### config.mk
export PLATFORM = ihp-sg13g2
export DESIGN_NAME = button_pulse_gen_flat
export DESIGN_NICKNAME = d
export VERILOG_FILES = /design/src/rtl/lc3_misc_pkg.sv /design/src/rtl/button_pulse_gen_if.sv /design/src/rtl/sync_2ff.sv /design/src/rtl/button_pulse_gen.sv /design/src/flat_wrapper.sv
export SDC_FILE = /design/constraint.sdc
export NUM_CORES = 1
export LEC_CHECK = 0
export BUFFER_PORTS_ARGS = -buffer_cell sg13g2_buf_2
export CORE_MARGIN = 18
export CORE_UTILIZATION = 40
export DETAILED_ROUTE_END_ITERATION = 16
export HOLD_SLACK_MARGIN = 0.1
export SYNTH_ARGS = -nofsm -noshare
export SYNTH_HDL_FRONTEND = slang
export SYNTH_SLANG_ARGS = --single-unit
### constraint.sdc
create_clock -name Clk -period 2.25 [get_ports Clk]
set_clock_uncertainty 0.2 [all_clocks]
set_input_delay 0.225 -clock Clk [delete_from_list [all_inputs] [get_ports Clk]]
set_output_delay 0.225 -clock Clk [all_outputs]
set_load 0.01 [all_outputs]
### src/rtl/lc3_misc_pkg.sv
`default_nettype none
// +----------------------------------------------------------------------+
// | lc3_misc_pkg : shared state encoding for the board input conditioners |
// | Rev 1.0 - initial release                                            |
// +----------------------------------------------------------------------+
package lc3_misc_pkg;

  typedef enum logic [1:0] {
    IDLE       = 2'd0,
    PRESS_WAIT = 2'd1,
    HELD       = 2'd2,
    REL_WAIT   = 2'd3
  } btn_state_e;

  // The debounced level is high while the button is accepted as pressed,
  // including while a release is still being qualified.
  function automatic logic btn_level_of(input btn_state_e s);
    return (s == HELD) || (s == REL_WAIT);
  endfunction

endpackage
`default_nettype wire

### src/rtl/button_pulse_gen_if.sv
`default_nettype none
// +----------------------------------------------------------------------+
// | button_pulse_gen_if : raw button in, debounced level and strobes out  |
// | Rev 1.0 - initial release                                            |
// +----------------------------------------------------------------------+
interface button_pulse_gen_if;
  logic Btn_In;
  logic Btn_Level;
  logic Press_Pulse;
  logic Release_Pulse;

  modport master (
    output Btn_In,
    input  Btn_Level,
    input  Press_Pulse,
    input  Release_Pulse
  );

  modport slave (
    input  Btn_In,
    output Btn_Level,
    output Press_Pulse,
    output Release_Pulse
  );
endinterface
`default_nettype wire

### src/rtl/sync_2ff.sv
`default_nettype none
// +----------------------------------------------------------------------+
// | sync_2ff : generic two-flop synchronizer, synchronous reset to 0      |
// | Rev 1.0 - initial release                                            |
// +----------------------------------------------------------------------+
module sync_2ff #(
  parameter int WIDTH = 1
) (
  input  logic             Clk,
  input  logic             Reset,
  input  logic [WIDTH-1:0] i_d,
  output logic [WIDTH-1:0] o_q
);

  logic [WIDTH-1:0] r_meta;
  logic [WIDTH-1:0] r_sync;

  always_ff @(posedge Clk) begin
    if (Reset) begin
      r_meta <= '0;
      r_sync <= '0;
    end else begin
      r_meta <= i_d;
      r_sync <= r_meta;
    end
  end

  assign o_q = r_sync;

endmodule
`default_nettype wire

### src/rtl/button_pulse_gen.sv
`default_nettype none
// +----------------------------------------------------------------------+
// | button_pulse_gen : debounced button level plus press/release strobes  |
// | Rev 1.0 - initial release                                            |
// +----------------------------------------------------------------------+
module button_pulse_gen
  import lc3_misc_pkg::*;
#(
  parameter int STABLE_CYCLES = 50000,
  parameter int CNT_W         = $clog2(STABLE_CYCLES)
) (
  input  logic                Clk,
  input  logic                Reset,
  button_pulse_gen_if.slave   btn
);

  localparam logic [CNT_W-1:0] c_cnt_max = CNT_W'(STABLE_CYCLES - 1);

  logic             w_s_btn;
  btn_state_e       r_state;
  btn_state_e       w_state_nxt;
  logic [CNT_W-1:0] r_cnt;
  logic [CNT_W-1:0] w_cnt_nxt;
  logic             r_level;
  logic             r_press;
  logic             r_release;
  logic             w_press;
  logic             w_release;

  sync_2ff #(
    .WIDTH (1)
  ) u_sync (
    .Clk   (Clk),
    .Reset (Reset),
    .i_d   (btn.Btn_In),
    .o_q   (w_s_btn)
  );

  always_ff @(posedge Clk) begin
    if (Reset) begin
      r_state   <= IDLE;
      r_cnt     <= '0;
      r_level   <= 1'b0;
      r_press   <= 1'b0;
      r_release <= 1'b0;
    end else begin
      r_state   <= w_state_nxt;
      r_cnt     <= w_cnt_nxt;
      r_level   <= btn_level_of(w_state_nxt);
      r_press   <= w_press;
      r_release <= w_release;
    end
  end

  // Any disagreeing sample during a WAIT state drops back to the level
  // that was already accepted; the counter restarts on every entry.
  always_comb begin
    w_state_nxt = r_state;
    w_cnt_nxt   = r_cnt;
    case (r_state)
      IDLE: begin
        if (w_s_btn) begin
          w_state_nxt = PRESS_WAIT;
          w_cnt_nxt   = '0;
        end
      end
      PRESS_WAIT: begin
        if (!w_s_btn) begin
          w_state_nxt = IDLE;
          w_cnt_nxt   = '0;
        end else if (r_cnt == c_cnt_max) begin
          w_state_nxt = HELD;
          w_cnt_nxt   = '0;
        end else begin
          w_cnt_nxt   = r_cnt + CNT_W'(1);
        end
      end
      HELD: begin
        if (!w_s_btn) begin
          w_state_nxt = REL_WAIT;
          w_cnt_nxt   = '0;
        end
      end
      REL_WAIT: begin
        if (w_s_btn) begin
          w_state_nxt = HELD;
          w_cnt_nxt   = '0;
        end else if (r_cnt == c_cnt_max) begin
          w_state_nxt = IDLE;
          w_cnt_nxt   = '0;
        end else begin
          w_cnt_nxt   = r_cnt + CNT_W'(1);
        end
      end
      default: begin
        w_state_nxt = IDLE;
        w_cnt_nxt   = '0;
      end
    endcase
  end

  assign w_press   = (r_state == PRESS_WAIT) && (w_state_nxt == HELD);
  assign w_release = (r_state == REL_WAIT)   && (w_state_nxt == IDLE);

  assign btn.Btn_Level     = r_level;
  assign btn.Press_Pulse   = r_press;
  assign btn.Release_Pulse = r_release;

endmodule
`default_nettype wire

### src/flat_wrapper.sv
// flat-port wrapper written by rule: the top's interface ports become plain ports
module button_pulse_gen_flat import lc3_misc_pkg::*;
#(
  parameter int STABLE_CYCLES = 50000,
  parameter int CNT_W         = $clog2(STABLE_CYCLES)
)
  (Clk, Reset, btn_Btn_In, btn_Btn_Level, btn_Press_Pulse, btn_Release_Pulse);
  button_pulse_gen_if btn_i ();
  input  logic Clk;
  input  logic Reset;
  input wire logic [$bits(btn_i.Btn_In)-1:0] btn_Btn_In;
  output wire logic [$bits(btn_i.Btn_Level)-1:0] btn_Btn_Level;
  output wire logic [$bits(btn_i.Press_Pulse)-1:0] btn_Press_Pulse;
  output wire logic [$bits(btn_i.Release_Pulse)-1:0] btn_Release_Pulse;
  assign btn_i.Btn_In = btn_Btn_In;
  assign btn_Btn_Level = btn_i.Btn_Level;
  assign btn_Press_Pulse = btn_i.Press_Pulse;
  assign btn_Release_Pulse = btn_i.Release_Pulse;
  button_pulse_gen #(.STABLE_CYCLES(STABLE_CYCLES), .CNT_W(CNT_W)) u_core (.Clk(Clk), .Reset(Reset), .btn(btn_i));
endmodule
==> flow_results.xml, run 1 <==
<?xml version="1.0" encoding="UTF-8"?>
<metrics>
  <group name="placement">
    <metric name="placed_cell_area" unit="mm²">0.00219</metric>
    <metric name="place_hpwl" unit="µm">2080</metric>
    <metric name="gp_routability_congestion" unit="">0.436</metric>
    <metric name="placed_cells_incl_taps" unit="">147</metric>
    <metric name="buffer_ports.inserted" unit="">5</metric>
  </group>
  <group name="setup_path">
    <metric name="critical_path_end_type" unit="">register</metric>
    <metric name="r2r_setup_slk" unit="ps">570</metric>
    <metric name="worst-r2r-cell-count" unit="">5</metric>
    <metric name="startpoint_type" unit="">register</metric>
    <metric name="worst_r2r_endpoint" unit="">u_core.r_cnt[12]$_SDFFE_PP0P_</metric>
    <metric name="crit_required" unit="ps">2120</metric>
    <metric name="cp_max_fo" unit="">7</metric>
    <metric name="regToRegStartpoint" unit="">u_core.r_cnt[0]$_SDFFE_PP0P_</metric>
    <metric name="setup.worst_path.start" unit="">u_core.r_cnt[0]$_SDFFE_PP0P_</metric>
    <metric name="timing.critical_path.to" unit="">u_core.r_cnt[12]$_SDFFE_PP0P_</metric>
    <metric name="path_class" unit="">register to register</metric>
    <metric name="cp.arrival" unit="ps">1550</metric>
  </group>
  <group name="global_routing">
    <metric name="grt_start_max_net_pins" unit="">9</metric>
    <metric name="grt_pass1_wl" unit="µm">4880</metric>
    <metric name="gr-usage-all-layers" unit="%">3.99</metric>
    <metric name="overflow" unit="">0</metric>
    <metric name="grt_antenna_before_repair" unit="">0</metric>
    <metric name="via_count_of_the_first_global_routing_pass" unit="">872</metric>
  </group>
  <group name="sta">
    <metric name="drv_fanout" unit="">0</metric>
    <metric name="fin_crit" unit="ps">1680</metric>
    <metric name="max_freq" unit="GHz">0.595</metric>
    <metric name="max_slew.worst_pin.slew" unit="ps">340</metric>
    <metric name="timing.final.max_slew_violations" unit="">0</metric>
    <metric name="finalCritPeriodShare" unit="%">74.7</metric>
    <metric name="final-hold-violation-count" unit="">0</metric>
    <metric name="fin_tns_setup" unit="ps">0</metric>
    <metric name="grt_setup_unrepaired" unit="">no</metric>
    <metric name="worst_slew_margin_rel" unit="%">86.5</metric>
    <metric name="setup_viol" unit="">0</metric>
  </group>
  <group name="finish">
    <metric name="finish.net_count" unit="">160</metric>
    <metric name="post_route_cells_drive_above_1_share" unit="%">6.37</metric>
    <metric name="antenna_cells" unit="">0</metric>
    <metric name="post_layout_nonfiller_instances" unit="">157</metric>
    <metric name="flow.area_growth_from_synthesis" unit="%">17.0</metric>
    <metric name="design_area" unit="mm²">0.00232</metric>
  </group>
  <group name="clock_network">
    <metric name="total_number_of_h_tree_levels" unit="">2</metric>
    <metric name="clock_sinks" unit="">22</metric>
    <metric name="clock_tree.buffer_depth" unit="">2</metric>
    <metric name="insertion_delay" unit="ps">190</metric>
    <metric name="path_clk_slew" unit="ps">40</metric>
    <metric name="post_cts.resized_instances" unit="">0</metric>
    <metric name="clock_root_buffer_master" unit="">buf_4</metric>
    <metric name="post_cts_setup_repair_buffer_count" unit="">0</metric>
    <metric name="tritoncts.num_buffers" unit="">5</metric>
    <metric name="tritoncts_clock_tree" unit="">built</metric>
    <metric name="holdBufCountCts" unit="">3</metric>
  </group>
  <group name="synthesis">
    <metric name="synth_area_per_inst" unit="µm²">16.5</metric>
    <metric name="netlist-cell-type-count" unit="">21</metric>
    <metric name="syn_inst" unit="">120</metric>
    <metric name="count_of_yosys_warnings_during_synthesis" unit="">1</metric>
    <metric name="seq_area_frac_synth" unit="%">54.3</metric>
    <metric name="syn-cell-area" unit="mm²">0.00198</metric>
    <metric name="predominant_post_synthesis_flop_cell" unit="">dfrbpq_1</metric>
    <metric name="yosys_reg_bits" unit="">22</metric>
  </group>
  <group name="floorplan">
    <metric name="width_of_the_die" unit="µm">106</metric>
    <metric name="design.portCount" unit="">6</metric>
    <metric name="die_h" unit="µm">106</metric>
    <metric name="initial_utilization" unit="%">41.6</metric>
    <metric name="core_area" unit="mm²">0.00477</metric>
    <metric name="num_tap_cells" unit="">0</metric>
    <metric name="design.die.area" unit="mm²">0.0113</metric>
    <metric name="placementRows" unit="">18</metric>
  </group>
  <group name="route">
    <metric name="drt-pass1-iter-count" unit="">4</metric>
    <metric name="drcViolationCount" unit="">0</metric>
    <metric name="drt_iter0_drc" unit="">69</metric>
    <metric name="total_length_of_routed_wires" unit="µm">2910</metric>
    <metric name="via_count" unit="">899</metric>
    <metric name="detail_route.vias_per_cell" unit="">5.73</metric>
    <metric name="post_drt_wl_per_cell" unit="µm">18.6</metric>
    <metric name="ant_nets" unit="">0</metric>
  </group>
  <group name="outcome">
    <metric name="status" unit="">complete, no violations</metric>
  </group>
  <group name="power_and_ir_drop">
    <metric name="sw_frac_of_total" unit="%">13.5</metric>
    <metric name="power.internal" unit="µW">622</metric>
    <metric name="p_leak" unit="nW">160</metric>
    <metric name="power.sequential.fraction" unit="%">73.8</metric>
    <metric name="worst_ir_drop_vdd" unit="µV">5400</metric>
    <metric name="p_sw" unit="µW">97.3</metric>
    <metric name="p_comb_share" unit="%">2.9</metric>
    <metric name="cellPowerDensity" unit="mW/mm²">310</metric>
    <metric name="share_clk_of_total_power" unit="%">23.3</metric>
  </group>
  <group name="min_path">
    <metric name="whs_path_depth" unit="">1</metric>
    <metric name="timing.hold.worst.class" unit="">register to register</metric>
    <metric name="min_delay_src" unit="">u_core.u_sync.o_q$_SDFF_PP0_</metric>
  </group>
  <group name="flow_run">
    <metric name="maxCapViolations" unit="">0</metric>
  </group>
</metrics>
[worst max-delay path, cell delays in order, from the launching register on]
cell      delay, ps
dfrbpq_1        240
nand4_1         310
nor3_1          370
nand4_1         230
xnor2_1         110
and2_1          110
[cell usage after synthesis, drive strengths merged, types with 2 or more instances]
library cell | instances | area [µm²]
nand2b | 2 | 18.1
o21ai | 8 | 72.6
and2 | 4 | 36.3
xnor2 | 2 | 29.0
nor4 | 5 | 54.4
xor2 | 6 | 87.1
nand3 | 3 | 27.2
buf | 3 | 21.8
nand2 | 8 | 58.1
a21oi | 13 | 118
or2 | 2 | 18.1
nor2 | 14 | 102
inv | 7 | 38.1
nand3b | 4 | 50.8
dfrbpq | 22 | 1080
nor2b | 4 | 36.3
nand4 | 9 | 98.0
[per-layer routing]
layer | global-route usage [%] | wire length [µm] | share of wire (%) | vias up
Metal3 | 6.43 | 1260 | 43 | 17
Metal2 | 9.94 | 1590 | 54 | 400
Metal1 | - | - | - | 482
Metal4 | 0 | 69 | 2.4 | 0
Metal5 | 0 | 0 | 0 | -
[placed cells by master (no fill, tap or decap), types with 5 or more instances in the layout]
| master | n |
|---|---|
| nor2_1 | 14 |
| inv_1 | 9 |
| dfrbpq_1 | 22 |
| buf_2 | 5 |
| nand4_1 | 9 |
| tiehi | 22 |
| nor4_1 | 5 |
| xor2_1 | 6 |
| nand2_1 | 8 |
| buf_4 | 5 |
| o21ai_1 | 8 |
| a21oi_1 | 13 |
[worst min-delay path by stage]
stage / end / slack [ps]
2_1_floorplan: u_core.u_sync.o_q$_SDFF_PP0_ / 50
3_3_place_gp: u_core.u_sync.o_q$_SDFF_PP0_ / 50
3_5_place_dp: u_core.u_sync.o_q$_SDFF_PP0_ / 50
4_1_cts: u_core.btn.Release_Pulse$_SDFF_PP0_ / 100
5_1_grt: u_core.btn.Release_Pulse$_SDFF_PP0_ / 120
6_report: u_core.btn.Release_Pulse$_SDFF_PP0_ / 100
[flip-flops by register name, summed over array words and instances (netlist names)]
signal                    cells
u_core.u_sync.r_meta          1
u_core.btn.Release_Pulse      1
u_core.u_sync.o_q             1
u_core.r_cnt                 16
u_core.btn.Press_Pulse        1
u_core.r_state                2
[power by group through the flow]
stage	Combinational (mW)	Sequential, mW	Clock, mW
2_1_floorplan	0.0124	0.537	0
3_3_place_gp	0.0173	0.537	0
3_5_place_dp	0.0173	0.537	0
4_1_cts	0.0205	0.530	0.174
5_1_grt	0.0241	0.530	0.192
6_report	0.0211	0.531	0.167
[cells by family after synthesis]
logic type / synth area share [%]
AND/OR/NAND/NOR: 26.3
AO/OA/AOI/OAI: 10.2
flip-flops: 54.3
buffers and inverters: 3.02
XOR/XNOR: 5.86
other: 0.366
[through the flow]
stage / util [%] / power (mW) / setup WS, ps / hold slack [ps]
2_1_floorplan: - / 0.550 / 820 / 46.4
3_3_place_gp: 45.9 / 0.555 / 657 / 50.6
3_5_place_dp: 45.9 / 0.555 / 599 / 53.7
4_1_cts: 48.7 / 0.725 / 571 / 104
5_1_grt: 48.7 / 0.746 / 424 / 120
6_report: 48.7 / 0.719 / 569 / 99.3
[cell type report]
type,instances,area (µm²)
tie,22,160
fill,287,2450
multi-input combinational,87,838
clock buffer,5,72.6
inverter,7,38.1
clock inverter,2,10.9
sequential,22,1080
timing repair buffer,12,123
No activity file was read; power rests on OpenSTA's default activity.
==> inputs of run 2 (changes only) <==
Clock period 2.25 ns to 1.7 ns, I/O delays scaled along.
==> run 2 against run 1 <==
  * Core utilization is 0.30 points higher
  * Register-to-register slack got worse by 420 ps
  * First-iteration DRC count decreased by 52%
  * Non-clock buffer count is 2 higher
  * Fmax grew 8.2%
  * Die area is the same
  * Critical path type unchanged
  * Critical endpoint is now u_core.r_cnt[6]$_SDFFE_PP0P_
  * Largest cell class unchanged
  * Largest power group unchanged
  * Highest routed layer unchanged
==> flow_results.xml, run 2 (synthesis results as in run 1) <==
<?xml version="1.0" encoding="UTF-8"?>
<metrics>
  <group name="sta">
    <metric name="grt_setup_unrepaired" unit="">no</metric>
    <metric name="fin_crit" unit="ps">1550</metric>
    <metric name="fin_tns_setup" unit="ps">0</metric>
    <metric name="drv_fanout" unit="">0</metric>
    <metric name="finalCritPeriodShare" unit="%">91.3</metric>
    <metric name="timing.final.max_slew_violations" unit="">0</metric>
    <metric name="timing.final.ws_setup" unit="ps">147</metric>
    <metric name="max_freq" unit="GHz">0.644</metric>
    <metric name="max_slew.worst_pin.slew" unit="ps">318</metric>
    <metric name="final-hold-violation-count" unit="">0</metric>
    <metric name="setup_viol" unit="">0</metric>
    <metric name="worst_slew_margin_rel" unit="%">87.3</metric>
  </group>
  <group name="placement">
    <metric name="gp_routability_congestion" unit="">0.436</metric>
    <metric name="buffer_ports.inserted" unit="">5</metric>
    <metric name="placed_cells_incl_taps" unit="">149</metric>
    <metric name="place_worst_setup_slack" unit="ps">147</metric>
  </group>
  <group name="finish">
    <metric name="fillerInstances" unit="">287</metric>
    <metric name="layout_top_registers" unit="">u_core.r_cnt: 16 flops, u_core.r_state: 2 flops</metric>
    <metric name="post_route_cells_drive_above_1_share" unit="%">6.29</metric>
    <metric name="highest_count_cells_in_the_layout_ignoring_fill_and_taps" unit="">dfrbpq_1, tiehi, nor2_1, a21oi_1</metric>
    <metric name="antenna_cells" unit="">0</metric>
    <metric name="largest_register_by_flop_count" unit="">u_core.r_cnt</metric>
    <metric name="finish.net_count" unit="">162</metric>
    <metric name="largest_reg_flops" unit="">16</metric>
    <metric name="flow.area_growth_from_synthesis" unit="%">17.7</metric>
    <metric name="post_layout_nonfiller_instances" unit="">159</metric>
  </group>
  <group name="min_path">
    <metric name="min_delay_src" unit="">u_core.u_sync.o_q$_SDFF_PP0_</metric>
    <metric name="worst_hold_path.endpoint" unit="">u_core.btn.Release_Pulse$_SDFF_PP0_</metric>
    <metric name="whs_path_depth" unit="">1</metric>
    <metric name="timing.hold.worst.class" unit="">register to register</metric>
  </group>
  <group name="global_routing">
    <metric name="overflow" unit="">0</metric>
    <metric name="grt_pass1_wl" unit="µm">5310</metric>
    <metric name="grt_start_max_net_pins" unit="">9</metric>
    <metric name="gr-usage-all-layers" unit="%">4.42</metric>
    <metric name="grt_antenna_before_repair" unit="">0</metric>
    <metric name="via_count_of_the_first_global_routing_pass" unit="">888</metric>
  </group>
  <group name="setup_path">
    <metric name="cp_max_fo" unit="">7</metric>
    <metric name="path_class" unit="">register to register</metric>
    <metric name="worst_r2r_endpoint" unit="">u_core.r_cnt[6]$_SDFFE_PP0P_</metric>
    <metric name="critical_path_end_type" unit="">register</metric>
    <metric name="regToRegStartpoint" unit="">u_core.r_cnt[0]$_SDFFE_PP0P_</metric>
    <metric name="worst-r2r-cell-count" unit="">5</metric>
    <metric name="startpoint_type" unit="">register</metric>
    <metric name="r2r_setup_slk" unit="ps">150</metric>
    <metric name="crit_required" unit="ps">1580</metric>
    <metric name="cp.arrival" unit="ps">1430</metric>
  </group>
  <group name="route">
    <metric name="ant_nets" unit="">0</metric>
    <metric name="via_count" unit="">879</metric>
    <metric name="post_drt_wl_per_cell" unit="µm">18.9</metric>
    <metric name="detail_route.vias_per_cell" unit="">5.53</metric>
    <metric name="total_length_of_routed_wires" unit="µm">3000</metric>
    <metric name="drt_iter0_drc" unit="">33</metric>
    <metric name="drt-pass1-iter-count" unit="">4</metric>
    <metric name="drcViolationCount" unit="">0</metric>
  </group>
  <group name="power_and_ir_drop">
    <metric name="worst_ir_drop_vdd" unit="µV">2380</metric>
    <metric name="p_leak" unit="nW">159</metric>
    <metric name="cellPowerDensity" unit="mW/mm²">410</metric>
  </group>
  <group name="floorplan">
    <metric name="die_h" unit="µm">106</metric>
    <metric name="design.die.area" unit="mm²">0.0113</metric>
    <metric name="design.portCount" unit="">6</metric>
    <metric name="initial_utilization" unit="%">41.6</metric>
    <metric name="core_area" unit="mm²">0.00477</metric>
    <metric name="width_of_the_die" unit="µm">106</metric>
    <metric name="placementRows" unit="">18</metric>
    <metric name="num_tap_cells" unit="">0</metric>
  </group>
  <group name="clock_network">
    <metric name="insertion_delay" unit="ps">200</metric>
    <metric name="tritoncts.num_buffers" unit="">5</metric>
    <metric name="path_clk_slew" unit="ps">50</metric>
    <metric name="holdBufCountCts" unit="">3</metric>
    <metric name="post_cts.resized_instances" unit="">0</metric>
    <metric name="clock_sinks" unit="">22</metric>
    <metric name="post_cts_setup_repair_buffer_count" unit="">0</metric>
    <metric name="tritoncts_clock_tree" unit="">built</metric>
    <metric name="clock_root_buffer_master" unit="">buf_4</metric>
    <metric name="clock_tree.buffer_depth" unit="">2</metric>
    <metric name="total_number_of_h_tree_levels" unit="">2</metric>
  </group>
  <group name="outcome">
    <metric name="status" unit="">complete, no violations</metric>
  </group>
  <group name="flow_run">
    <metric name="maxCapViolations" unit="">0</metric>
  </group>
</metrics>
-- run 2: how the worst max path moves through the flow --
| stage | slack (ps) | endpoint | from |
|---|---|---|---|
| floorplan | 270 | u_core.r_cnt[15]$_SDFFE_PP0P_ | u_core.r_cnt[0]$_SDFFE_PP0P_ |
| global placement | 230 | u_core.r_cnt[6]$_SDFFE_PP0P_ | u_core.r_cnt[0]$_SDFFE_PP0P_ |
| detailed placement | 150 | u_core.r_cnt[6]$_SDFFE_PP0P_ | u_core.r_cnt[0]$_SDFFE_PP0P_ |
| CTS | 140 | u_core.r_cnt[6]$_SDFFE_PP0P_ | u_core.r_cnt[0]$_SDFFE_PP0P_ |
| global route | 20 | u_core.r_cnt[6]$_SDFFE_PP0P_ | u_core.r_cnt[0]$_SDFFE_PP0P_ |
| finish | 150 | u_core.r_cnt[6]$_SDFFE_PP0P_ | u_core.r_cnt[0]$_SDFFE_PP0P_ |
-- run 2: per-stage QoR --
stage          instance area, µm²  util (%)  hold slack [ps]  total power [mW]
6_report                     2340      49.0              100             0.957
5_1_grt                      2340      49.0              120             0.996
4_1_cts                      2340      49.0              106             0.967
3_5_place_dp                 2200      46.2             48.6             0.735
3_3_place_gp                 2200      46.2             49.0             0.734
2_1_floorplan                2140         -             22.7             0.727
-- run 2: routing by layer --
metal   global-route usage, %  wire length [µm]  part of all wire [%]  vias to the layer above
Metal4                      0                28                  0.93                        0
Metal2                   11.4              1660                    55                      382
Metal5                      0                 0                     0                        -
Metal3                   6.83              1310                    44                        8
Metal1                      -                 -                     -                      489
-- run 2: power by group --
group	internal (mW)	total, mW	switching, mW
combinational	0.00959	0.0279	0.0183
sequential	0.701	0.702	0.00127
clock	0.112	0.227	0.115
total	0.823	0.957	0.135
-- run 2: critical path, stage by stage (launching register included) --
cell,delay (ps)
dfrbpq_1,250
nand4_1,220
nor4_1,170
nand4_1,310
nand2_1,210
nor2_1,80
-- run 2: area by class of cell --
| class | instances | area [µm²] | share of cell area [%] |
|---|---|---|---|
| Sequential cell | 22 | 1080 | 46.2 |
| Clock buffer | 5 | 72.6 | 3.11 |
| Tie cell | 22 | 160 | 6.84 |
| Clock inverter | 2 | 10.9 | 0.466 |
| Timing Repair Buffer | 14 | 138 | 5.91 |
| Inverter | 7 | 38.1 | 1.63 |
| Multi-Input combinational cell | 87 | 838 | 35.9 |
==> inputs of run 3 (changes only) <==
Clock period 1.7 ns to 1.8 ns, I/O delays scaled along.
==> run 3 against run 2 <==
  * Combinational power about the same
  * Register-to-register slack better by 20 ps
  * Clock power down 8.8%
  * Critical path depth unchanged
  * Via count up 2.6%
  * Core utilization up 0.34 points
==> flow_results.xml, run 3 (synthesis results as in run 1) <==
<?xml version="1.0" encoding="UTF-8"?>
<metrics>
  <group name="power_and_ir_drop">
    <metric name="share_clk_of_total_power" unit="%">23.0</metric>
    <metric name="p_comb_share" unit="%">3.1</metric>
    <metric name="power.sequential.fraction" unit="%">73.9</metric>
    <metric name="p_sw" unit="µW">120</metric>
    <metric name="sw_frac_of_total" unit="%">13.4</metric>
    <metric name="cellPowerDensity" unit="mW/mm²">382</metric>
    <metric name="worst_ir_drop_vdd" unit="µV">2230</metric>
    <metric name="power.internal" unit="µW">778</metric>
    <metric name="p_leak" unit="nW">160</metric>
  </group>
  <group name="global_routing">
    <metric name="gr-usage-all-layers" unit="%">4.09</metric>
    <metric name="grt_start_max_net_pins" unit="">9</metric>
    <metric name="grt_pass1_wl" unit="µm">4960</metric>
    <metric name="via_count_of_the_first_global_routing_pass" unit="">865</metric>
    <metric name="overflow" unit="">0</metric>
    <metric name="grt_antenna_before_repair" unit="">0</metric>
  </group>
  <group name="floorplan">
    <metric name="width_of_the_die" unit="µm">106</metric>
    <metric name="num_tap_cells" unit="">0</metric>
    <metric name="core_area" unit="mm²">0.00477</metric>
    <metric name="placementRows" unit="">18</metric>
    <metric name="die_h" unit="µm">106</metric>
    <metric name="initial_utilization" unit="%">41.6</metric>
    <metric name="design.portCount" unit="">6</metric>
    <metric name="design.die.area" unit="mm²">0.0113</metric>
  </group>
  <group name="route">
    <metric name="metal3WireLength" unit="µm">1260</metric>
    <metric name="total_length_of_routed_wires" unit="µm">2860</metric>
    <metric name="detail_route.vias_per_cell" unit="">5.64</metric>
    <metric name="post_drt_wl_per_cell" unit="µm">17.9</metric>
    <metric name="drt_iter0_drc" unit="">41</metric>
    <metric name="wl_metal4" unit="µm">113</metric>
    <metric name="highest_routed_layer" unit="">Metal4</metric>
    <metric name="drt-pass1-iter-count" unit="">4</metric>
    <metric name="drcViolationCount" unit="">0</metric>
    <metric name="via_count" unit="">902</metric>
    <metric name="wl_metal2" unit="µm">1480</metric>
    <metric name="ant_nets" unit="">0</metric>
  </group>
  <group name="clock_network">
    <metric name="clock_sinks" unit="">22</metric>
    <metric name="total_number_of_h_tree_levels" unit="">2</metric>
    <metric name="path_clk_slew" unit="ps">40</metric>
    <metric name="tritoncts.num_buffers" unit="">5</metric>
    <metric name="insertion_delay" unit="ps">190</metric>
    <metric name="clock_tree.buffer_depth" unit="">2</metric>
    <metric name="post_cts.resized_instances" unit="">0</metric>
    <metric name="clock_root_buffer_master" unit="">buf_4</metric>
    <metric name="tritoncts_clock_tree" unit="">built</metric>
  </group>
  <group name="setup_path">
    <metric name="worst_path_most_repeated_cell" unit="">nand4_1</metric>
    <metric name="crit_slowest_cell" unit="">nand4_1</metric>
    <metric name="path_class" unit="">register to register</metric>
    <metric name="r2r_setup_slk" unit="ps">170</metric>
    <metric name="critical_path.cell_chain" unit="">nand4_1, nor4_1, nand4_1, nand2_1, nor2_1</metric>
    <metric name="crit_path_max_incr_delay" unit="ps">300</metric>
    <metric name="cp.arrival" unit="ps">1500</metric>
    <metric name="critical_path_end_type" unit="">register</metric>
    <metric name="cp_max_fo" unit="">7</metric>
    <metric name="crit_required" unit="ps">1670</metric>
    <metric name="startpoint_type" unit="">register</metric>
  </group>
  <group name="finish">
    <metric name="antenna_cells" unit="">0</metric>
    <metric name="post_route_cells_drive_above_1_share" unit="%">6.25</metric>
    <metric name="highest_count_cells_in_the_layout_ignoring_fill_and_taps" unit="">dfrbpq_1, tiehi, nor2_1, a21oi_1</metric>
    <metric name="largest_register_by_flop_count" unit="">u_core.r_cnt</metric>
    <metric name="finish.net_count" unit="">163</metric>
    <metric name="largest_reg_flops" unit="">16</metric>
    <metric name="flow.area_growth_from_synthesis" unit="%">18.6</metric>
    <metric name="fillerInstances" unit="">273</metric>
    <metric name="layout_top_registers" unit="">u_core.r_cnt: 16 flops, u_core.r_state: 2 flops</metric>
  </group>
  <group name="placement">
    <metric name="place_worst_setup_slack" unit="ps">195</metric>
    <metric name="gp_routability_congestion" unit="">0.436</metric>
    <metric name="place_hpwl" unit="µm">2090</metric>
    <metric name="buffer_ports.inserted" unit="">5</metric>
  </group>
  <group name="sta">
    <metric name="timing.final.max_slew_violations" unit="">0</metric>
    <metric name="grt_setup_unrepaired" unit="">no</metric>
    <metric name="finalCritPeriodShare" unit="%">90.4</metric>
    <metric name="max_slew.worst_pin.slew" unit="ps">313</metric>
    <metric name="fin_tns_setup" unit="ps">0</metric>
    <metric name="drv_fanout" unit="">0</metric>
    <metric name="timing.final.ws_setup" unit="ps">172</metric>
    <metric name="fin_crit" unit="ps">1630</metric>
    <metric name="worst_slew_margin_rel" unit="%">87.5</metric>
    <metric name="setup_viol" unit="">0</metric>
    <metric name="final-hold-violation-count" unit="">0</metric>
    <metric name="max_freq" unit="GHz">0.614</metric>
  </group>
  <group name="outcome">
    <metric name="status" unit="">complete, no violations</metric>
  </group>
  <group name="min_path">
    <metric name="timing.hold.worst.class" unit="">register to register</metric>
  </group>
  <group name="flow_run">
    <metric name="maxCapViolations" unit="">0</metric>
  </group>
</metrics>
-- run 3: changes by cell type in the layout (fill, tap and decap cells not counted), sizes merged --
cell         before  now
dlygate4sd3       3    4
-- run 3: final timing paths --
check | startpoint | endpoint | cells past startpoint
min | u_core.u_sync.o_q$_SDFF_PP0_ | u_core.btn.Press_Pulse$_SDFF_PP0_ | 2
min reg2reg | u_core.u_sync.o_q$_SDFF_PP0_ | u_core.btn.Press_Pulse$_SDFF_PP0_ | 2
max | u_core.r_cnt[0]$_SDFFE_PP0P_ | u_core.r_cnt[6]$_SDFFE_PP0P_ | 5
max reg2reg | u_core.r_cnt[0]$_SDFFE_PP0P_ | u_core.r_cnt[6]$_SDFFE_PP0P_ | 5
-- run 3: worst max-delay path, delay by kind of cell (launching register included) --
| kind | cells | cell delay, ps |
|---|---|---|
| DFF | 1 | 250 |
| and+or+nand+nor | 5 | 1060 |
-- run 3: repair_timing --
action,CTS,global route
setup buffers,0,0
endpoints found under the setup margin,0,6
hold buffers,4,0
hold endpoints to repair,8,0
-- run 3: cell type report --
cell class                 count  area [µm²]  share of cell area, %
clock buffer                   5        72.6                   3.09
inverter                       7        38.1                   1.62
tie                           22         160                   6.79
sequential                    22        1080                   45.8
timing repair buffer          15         154                   6.56
multi-input combinational     87         838                   35.6
clock inverter                 2        10.9                  0.463
-- run 3: metrics by stage --
step | power, mW | hold slack, ps | utilization (%) | cell area (µm²) | std cells
detailed placement | 0.694 | 51.5 | 46.2 | 2200 | 149
global route | 0.928 | 127 | 49.3 | 2350 | 160
finish | 0.898 | 113 | 49.3 | 2350 | 160
CTS | 0.904 | 113 | 49.3 | 2350 | 160
global placement | 0.693 | 50.8 | 46.2 | 2200 | 149
floorplan | 0.687 | 32.7 | - | 2140 | 141
-- run 3: power by group through the flow --
stage	combinational (mW)	clock (mW)	sequential (mW)
floorplan	0.0155	0	0.671
global placement	0.0216	0	0.672
detailed placement	0.0218	0	0.672
CTS	0.0268	0.214	0.663
global route	0.0318	0.234	0.663
finish	0.0277	0.207	0.664
-- run 3: per-layer routing --
layer	vias to the layer above	global-route usage (%)
Metal5	-	0
Metal4	0	0
Metal3	20	6.50
Metal2	389	10.3
Metal1	493	-
